## src/rtl/ascon_round_sequencer_pkg.sv

```systemverilog
// Shared ASCON definitions for the round sequencer: state type, round constants,
// sequencer FSM encoding and round-index bounds.
package ascon_pack;

  typedef logic [4:0][63:0] type_state;

  typedef enum logic [1:0] {
    IDLE = 2'd0,
    RUN  = 2'd1,
    DONE = 2'd2
  } type_seq_state;

  localparam logic [3:0] ROUND_FIRST_P12 = 4'd0;
  localparam logic [3:0] ROUND_FIRST_P6  = 4'd6;
  localparam logic [3:0] ROUND_LAST      = 4'd11;

  localparam logic [7:0] round_constant [0:11] = '{
    8'hf0, 8'he1, 8'hd2, 8'hc3, 8'hb4, 8'ha5,
    8'h96, 8'h87, 8'h78, 8'h69, 8'h5a, 8'h4b
  };

  function automatic logic [63:0] rotr64(input logic [63:0] v, input int unsigned n);
    logic [127:0] w_dbl;
    w_dbl = {v, v} >> n;
    return w_dbl[63:0];
  endfunction

endpackage

```

## src/rtl/ascon_round_sequencer_if.sv

```systemverilog
// Request/result bundle between the ASCON mode FSM (master) and the round sequencer (slave).
interface ascon_round_sequencer_if;
  import ascon_pack::*;

  logic      start_i;
  logic      mode_i;
  type_state state_i;
  logic      ready_o;
  logic      valid_o;
  type_state state_o;
  logic [3:0] round_o;

  modport master (output start_i, mode_i, state_i,
                  input  ready_o, valid_o, state_o, round_o);
  modport slave  (input  start_i, mode_i, state_i,
                  output ready_o, valid_o, state_o, round_o);

endinterface

```

## src/rtl/ascon_round_sequencer_round.sv

```systemverilog
// One ASCON round, purely combinational: constant addition, 5-bit S-box layer
// (bit-sliced), then the per-word linear diffusion.
module permutation_round
  import ascon_pack::*;
(
  input  type_state  state_i,
  input  logic [3:0] round_i,
  output type_state  state_o
);

  logic [7:0]  w_rc;
  logic [63:0] w_x0, w_x1, w_x2, w_x3, w_x4;
  logic [63:0] w_t0, w_t1, w_t2, w_t3, w_t4;

  // Round function datapath
  always_comb begin
    w_rc = 8'h00;
    if (round_i <= ROUND_LAST) begin
      w_rc = round_constant[round_i];
    end else begin
      w_rc = 8'h00;
    end

    w_x0 = state_i[0];
    w_x1 = state_i[1];
    w_x2 = state_i[2] ^ {56'h0, w_rc};
    w_x3 = state_i[3];
    w_x4 = state_i[4];

    w_x0 = w_x0 ^ w_x4;
    w_x4 = w_x4 ^ w_x3;
    w_x2 = w_x2 ^ w_x1;
    w_t0 = ~w_x0 & w_x1;
    w_t1 = ~w_x1 & w_x2;
    w_t2 = ~w_x2 & w_x3;
    w_t3 = ~w_x3 & w_x4;
    w_t4 = ~w_x4 & w_x0;
    w_x0 = w_x0 ^ w_t1;
    w_x1 = w_x1 ^ w_t2;
    w_x2 = w_x2 ^ w_t3;
    w_x3 = w_x3 ^ w_t4;
    w_x4 = w_x4 ^ w_t0;
    w_x1 = w_x1 ^ w_x0;
    w_x0 = w_x0 ^ w_x4;
    w_x3 = w_x3 ^ w_x2;
    w_x2 = ~w_x2;

    state_o[0] = w_x0 ^ rotr64(w_x0, 19) ^ rotr64(w_x0, 28);
    state_o[1] = w_x1 ^ rotr64(w_x1, 61) ^ rotr64(w_x1, 39);
    state_o[2] = w_x2 ^ rotr64(w_x2, 1)  ^ rotr64(w_x2, 6);
    state_o[3] = w_x3 ^ rotr64(w_x3, 10) ^ rotr64(w_x3, 17);
    state_o[4] = w_x4 ^ rotr64(w_x4, 7)  ^ rotr64(w_x4, 41);
  end

endmodule

```

## src/rtl/ascon_round_sequencer.sv

```systemverilog
// Iterative ASCON p^12 / p^6 engine: 320-bit state register stepped one round per clock.
// Optional build macro ASCON_UNROLL2_EN chains two round instances (two rounds per clock).
module ascon_round_sequencer
  import ascon_pack::*;
(
  input  logic                     clock_i,
  input  logic                     resetb_i,
  ascon_round_sequencer_if.slave   bus
);

  type_seq_state r_fsm;
  logic [3:0]    r_round_cnt;
  type_state     r_state;
  logic          r_ready;
  logic          r_valid;
  type_state     w_next;

`ifdef ASCON_UNROLL2_EN
  localparam logic [3:0] ROUND_STEP = 4'd2;
  localparam logic [3:0] ROUND_EXIT = ROUND_LAST - 4'd1;

  type_state  w_mid;
  logic [3:0] w_round_b;

  assign w_round_b = r_round_cnt + 4'd1;

  permutation_round u_round_a (.state_i(r_state), .round_i(r_round_cnt), .state_o(w_mid));
  permutation_round u_round_b (.state_i(w_mid),   .round_i(w_round_b),   .state_o(w_next));
`else
  localparam logic [3:0] ROUND_STEP = 4'd1;
  localparam logic [3:0] ROUND_EXIT = ROUND_LAST;

  permutation_round u_round_a (.state_i(r_state), .round_i(r_round_cnt), .state_o(w_next));
`endif

  // Sequencer FSM with registered handshake outputs; reset aborts any running permutation
  always_ff @(posedge clock_i or negedge resetb_i) begin
    if (!resetb_i) begin
      r_fsm       <= IDLE;
      r_round_cnt <= 4'd0;
      r_state     <= '0;
      r_ready     <= 1'b1;
      r_valid     <= 1'b0;
    end else begin
      case (r_fsm)
        IDLE, DONE: begin
          if (bus.start_i) begin
            r_state     <= bus.state_i;
            r_round_cnt <= bus.mode_i ? ROUND_FIRST_P6 : ROUND_FIRST_P12;
            r_fsm       <= RUN;
            r_ready     <= 1'b0;
            r_valid     <= 1'b0;
          end
        end
        RUN: begin
          r_state <= w_next;
          if (r_round_cnt == ROUND_EXIT) begin
            r_fsm   <= DONE;
            r_ready <= 1'b1;
            r_valid <= 1'b1;
          end else begin
            r_round_cnt <= r_round_cnt + ROUND_STEP;
          end
        end
        default: begin
          r_fsm   <= IDLE;
          r_ready <= 1'b1;
          r_valid <= 1'b0;
        end
      endcase
    end
  end

  assign bus.ready_o = r_ready;
  assign bus.valid_o = r_valid;
  assign bus.state_o = r_state;
  assign bus.round_o = r_round_cnt;

endmodule

```

## src/flat_wrapper.sv

```systemverilog
// flat-port wrapper written by rule: the top's interface ports become plain ports
module ascon_round_sequencer_flat import ascon_pack::*;
  (clock_i, resetb_i, bus_start_i, bus_mode_i, bus_state_i, bus_ready_o, bus_valid_o, bus_state_o, bus_round_o);
  ascon_round_sequencer_if bus_i ();
  input  logic clock_i;
  input  logic resetb_i;
  input wire logic [$bits(bus_i.start_i)-1:0] bus_start_i;
  input wire logic [$bits(bus_i.mode_i)-1:0] bus_mode_i;
  input wire logic [$bits(bus_i.state_i)-1:0] bus_state_i;
  output wire logic [$bits(bus_i.ready_o)-1:0] bus_ready_o;
  output wire logic [$bits(bus_i.valid_o)-1:0] bus_valid_o;
  output wire logic [$bits(bus_i.state_o)-1:0] bus_state_o;
  output wire logic [$bits(bus_i.round_o)-1:0] bus_round_o;
  assign bus_i.start_i = bus_start_i;
  assign bus_i.mode_i = bus_mode_i;
  assign bus_i.state_i = bus_state_i;
  assign bus_ready_o = bus_i.ready_o;
  assign bus_valid_o = bus_i.valid_o;
  assign bus_state_o = bus_i.state_o;
  assign bus_round_o = bus_i.round_o;
  ascon_round_sequencer u_core (.clock_i(clock_i), .resetb_i(resetb_i), .bus(bus_i));
endmodule
```

## config.mk

```make
export PLATFORM = ihp-sg13g2
export DESIGN_NAME = ascon_round_sequencer_flat
export DESIGN_NICKNAME = d
export VERILOG_FILES = /design/src/rtl/ascon_round_sequencer_pkg.sv /design/src/rtl/ascon_round_sequencer_if.sv /design/src/rtl/ascon_round_sequencer_round.sv /design/src/rtl/ascon_round_sequencer.sv /design/src/flat_wrapper.sv
export SDC_FILE = /design/constraint.sdc
export NUM_CORES = 1
export LEC_CHECK = 0
export ABC_AREA = 1
export BUFFER_PORTS_ARGS = -buffer_cell sg13g2_buf_2
export CORE_MARGIN = 22
export CORE_UTILIZATION = 50
export DETAILED_ROUTE_END_ITERATION = 6
export PLACE_DENSITY = 0.73
export SYNTH_ARGS = -nofsm -noshare
export SYNTH_HDL_FRONTEND = slang
export SYNTH_SLANG_ARGS = --single-unit
```

## constraint.sdc

```tcl
create_clock -name clock_i -period 1.8 [get_ports clock_i]
set_clock_uncertainty 0.1 [all_clocks]
set_input_delay 0.36 -clock clock_i [delete_from_list [all_inputs] [get_ports clock_i]]
set_output_delay 0.36 -clock clock_i [all_outputs]
set_load 0.01 [all_outputs]
```

==> run_results.csv <==
group,metric,value,unit
status,run_status,"finished with violations",
status,failed_checks,"negative setup slack",
grt,global_route.peak_usage_layer,"Metal2",
route,firstDrtPassIters,5,
route,detail_route.iter0.violations,2995,
job,maxCapViolCount,0,
grt,grt_util_metal4,0.0387,
setup_path,cpMaxStageDelayCell,"sg13g2_dfrbpq_1",
sta,smallest_setup_slack_after_layout,-0.0496,ns
sta,final-hold-violation-count,0,
layout,post-route-util,0.613,
clocking,cts-hold-fix-buffers,0,
grt,antenna_violations_before_repair,0,
floorplanning,design.die.area,135000,sq um
floorplanning,core-area,104000,sq um
logic_synthesis,yosys_register_bits,327,
sta,number_of_max_fanout_violations_in_the_final_report,0,
route,detailroute.wirelength.metal4,24400,um
sta,slew_headroom,0.801,
min_path,timing.hold.worst.class,"reg2reg",
clocking,cts_tree,"done",
setup_path,cpPeakStageDelay,0.25,ns
place,detailed_place_hpwl,173000,um
sta,timing.fmax,541,MHz
clocking,worstSkewPairLatency,0.29,ns
floorplanning,io_pins,650,
route,wl_metal3,89800,um
grt,grtUsagemetal2,0.402,
floorplanning,tapCellCount,0,
layout,share_of_post_route_cells_with_drive_strength_above_1,0.212,
place,portBuffers,649,
layout,synth_to_layout_area_growth,21.7,%
floorplanning,fp.dieW,368,um
sta,final_max_slew_viol_count,0,
clocking,max_h_tree_level,3,
logic_synthesis,syn_area_per_cell,14.4,sq um
clocking,root_buffer,"sg13g2_buf_16",
setup_path,crit_arrival,1.92,ns
clocking,cts_made_buffers,50,
clocking,path_clk_slew,0.03,ns
sta,timing.final.crit_share,1.03,
route,routed_via_density,6.55,
setup_path,top_cell_family_by_delay_on_the_critical_path,"XOR/XNOR gates",
setup_path,endpoint_kind,"flop",
grt,grt.total_usage,0.184,
floorplanning,placement_rows,85,
logic_synthesis,seq_area_frac_synth,0.306,
sta,finalCriticalPeriod,1.85,ns
logic_synthesis,synthesis.nets,3969,
route,detail_route.drc_violations,0,
sta,unrepaired_setup_endpoints_after_global_routing,"yes",
layout,fillerInstances,5586,
setup_path,timing.critical_path.cells,"xnor2_1 > nand2_1 > xnor2_1 > xnor2_1 > buf_2 > xnor2_1 > xor2_1 > nand2_2 > nand2b_1 > nand2_1",
layout,diodes,0,
setup_path,crit_required,1.88,ns
grt,vias_in_the_first_global_route,29200,
route,drt-total-wl,200000,um
grt,gr-total-overflow,0,
route,route.vias.total,31100,
setup_path,worstPathMaxFanout,4,
route,drtAntennaViolNets,0,
route,wirelength_metal2,82400,um
grt,grt_first_pass_wirelength,266000,um
floorplanning,die-height,368,um
route,drt-wirelength-per-cell,42.1,um
clocking,tritoncts_num_sinks,327,
clocking,cts-root-to-sink-buffers,3,
grt,grt_use_metal3,0.301,
setup_path,reg2reg_slack,-0.05,ns
logic_synthesis,netlist_instances,3645,
setup_path,timing.critical_path.from_type,"flop",
logic_synthesis,syn_area,52400,sq um
sta,setup_violations,5,
sta,max_slew.worst_pin.slew,0.499,ns
setup_path,critical-path-top-cell-by-count,"sg13g2_xnor2_1",
grt,grt_max_degree,9,
layout,layout.nets,5062,
setup_path,path_class,"reg2reg",
place,gp_routability_congestion,0.728,
logic_synthesis,synth.yosys.warnings,1,
logic_synthesis,post_synth_num_cell_types,26,
setup_path,critPathBufInv,1,
floorplanning,floorplan.initialDensity,0.504,
cell usage after synthesis:
cell | number | area share
sg13g2_xnor2_1 | 919 | 0.25
sg13g2_nand2_1 | 414 | 0.057
sg13g2_o21ai_1 | 372 | 0.064
sg13g2_dfrbpq_1 | 327 | 0.31
sg13g2_a21oi_1 | 294 | 0.051
sg13g2_buf_1 | 251 | 0.035
sg13g2_xor2_1 | 226 | 0.063
sg13g2_a21o_1 | 182 | 0.044
sg13g2_nor2_1 | 159 | 0.022
sg13g2_nand2b_1 | 144 | 0.025
sg13g2_inv_1 | 130 | 0.014
sg13g2_buf_8 | 56 | 0.025
sg13g2_nand2_2 | 42 | 0.0087
sg13g2_a22oi_1 | 33 | 0.0068
sg13g2_buf_2 | 27 | 0.0047
sg13g2_nand3_1 | 26 | 0.0045
sg13g2_nand2b_2 | 15 | 0.0042
sg13g2_mux2_1 | 7 | 0.0024
sg13g2_buf_4 | 6 | 0.0017
sg13g2_buf_16 | 5 | 0.0043
sg13g2_nor2b_1 | 5 | 0.00087
sg13g2_dlygate4sd2_1 | 1 | 0.00028
sg13g2_inv_2 | 1 | 0.00014
sg13g2_inv_4 | 1 | 0.00021
sg13g2_nor3_1 | 1 | 0.00017
sg13g2_or2_1 | 1 | 0.00017
worst min-delay path: stages, from the launching register on:
cell and delay [ns]:
sg13g2_dfrbpq_1 0.18, sg13g2_o21ai_1 0.04, sg13g2_nand2_1 0.04
area by class of cell:
| type | instances | area [sq um] | area share |
|---|---|---|---|
| clock buffer | 57 | 2590 | 0.0406 |
| sequential | 327 | 16000 | 0.252 |
| clock inverter | 1 | 5.44 | 0.0000854 |
| multi-input combinational | 2840 | 32000 | 0.502 |
| timing repair buffer | 1387 | 12400 | 0.195 |
| inverter | 132 | 726 | 0.0114 |
worst paths after layout:
| path | cells past startpoint | to | startpoint |
|---|---|---|---|
| min in group asynchronous | 1 | u_core.bus.state_o[149] | resetb_i |
| setup reg to reg | 10 | u_core.bus.state_o[50] | u_core.bus.state_o[270] |
| max in group asynchronous | 4 | u_core.bus.state_o[110] | resetb_i |
| hold reg to reg | 2 | u_core.bus.ready_o | u_core.bus.ready_o |
| hold / removal | 2 | u_core.bus.ready_o | u_core.bus.ready_o |
| setup / recovery | 10 | u_core.bus.state_o[50] | u_core.bus.state_o[270] |
layer usage:
layer | vias up | part of all wire
Metal5 | - | 0.017
Metal4 | 176 | 0.12
Metal3 | 2267 | 0.45
Metal2 | 14600 | 0.41
Metal1 | 14100 | -
sequential cells by signal, summed over array words and instances, names as in the netlist:
register	cells
u_core.bus.ready_o	1
u_core.bus.state_o	320
u_core.bus.round_o	4
u_core.r_fsm	1
u_core.bus.valid_o	1
metrics by stage:
| stage | std cells | hold slack, ns | setup TNS (ns) | instance area, sq um | setup WS, ns |
|---|---|---|---|---|---|
| 2_1_floorplan | 3645 | 0.168 | 0 | 52400 | 0.246 |
| 3_3_place_gp | 4582 | 0.183 | -0.133 | 60000 | -0.128 |
| 3_5_place_dp | 4585 | 0.182 | -0.418 | 60000 | -0.189 |
| 4_1_cts | 4662 | 0.140 | -0.00994 | 62800 | -0.00994 |
| 5_1_grt | 4744 | 0.141 | -0.317 | 63700 | -0.0522 |
| 6_report | 4744 | 0.195 | -0.103 | 63700 | -0.0496 |
timing repair:
item | CTS | global route
setup buffers | 19 | 83
gates resized for setup | 3 | 43
setup endpoints to repair | 13 | 82
pin swaps | 13 | 68
placed cells by master, fill, tap and decap left out, drive strengths merged, types with 33 or more instances in the layout:
| master | count |
|---|---|
| a21o | 182 |
| xnor2 | 919 |
| xor2 | 226 |
| nor2 | 159 |
| a21oi | 294 |
| buf | 1444 |
| nand2b | 159 |
| dfrbpq | 327 |
| nand2 | 456 |
| inv | 133 |
| o21ai | 372 |
| a22oi | 33 |
kinds of logic after synthesis:
| logic type | count (synthesis) | share of synthesized area |
|---|---|---|
| buf+inv | 478 | 0.0848 |
| simple gates | 807 | 0.123 |
| mux | 7 | 0.00243 |
| compound gates | 881 | 0.166 |
| xor+xnor | 1145 | 0.317 |
| flops | 327 | 0.306 |
Power is left out: the tool's default activity adds up to more than one toggle a clock period on the data nets, which glitch-free logic cannot reach.
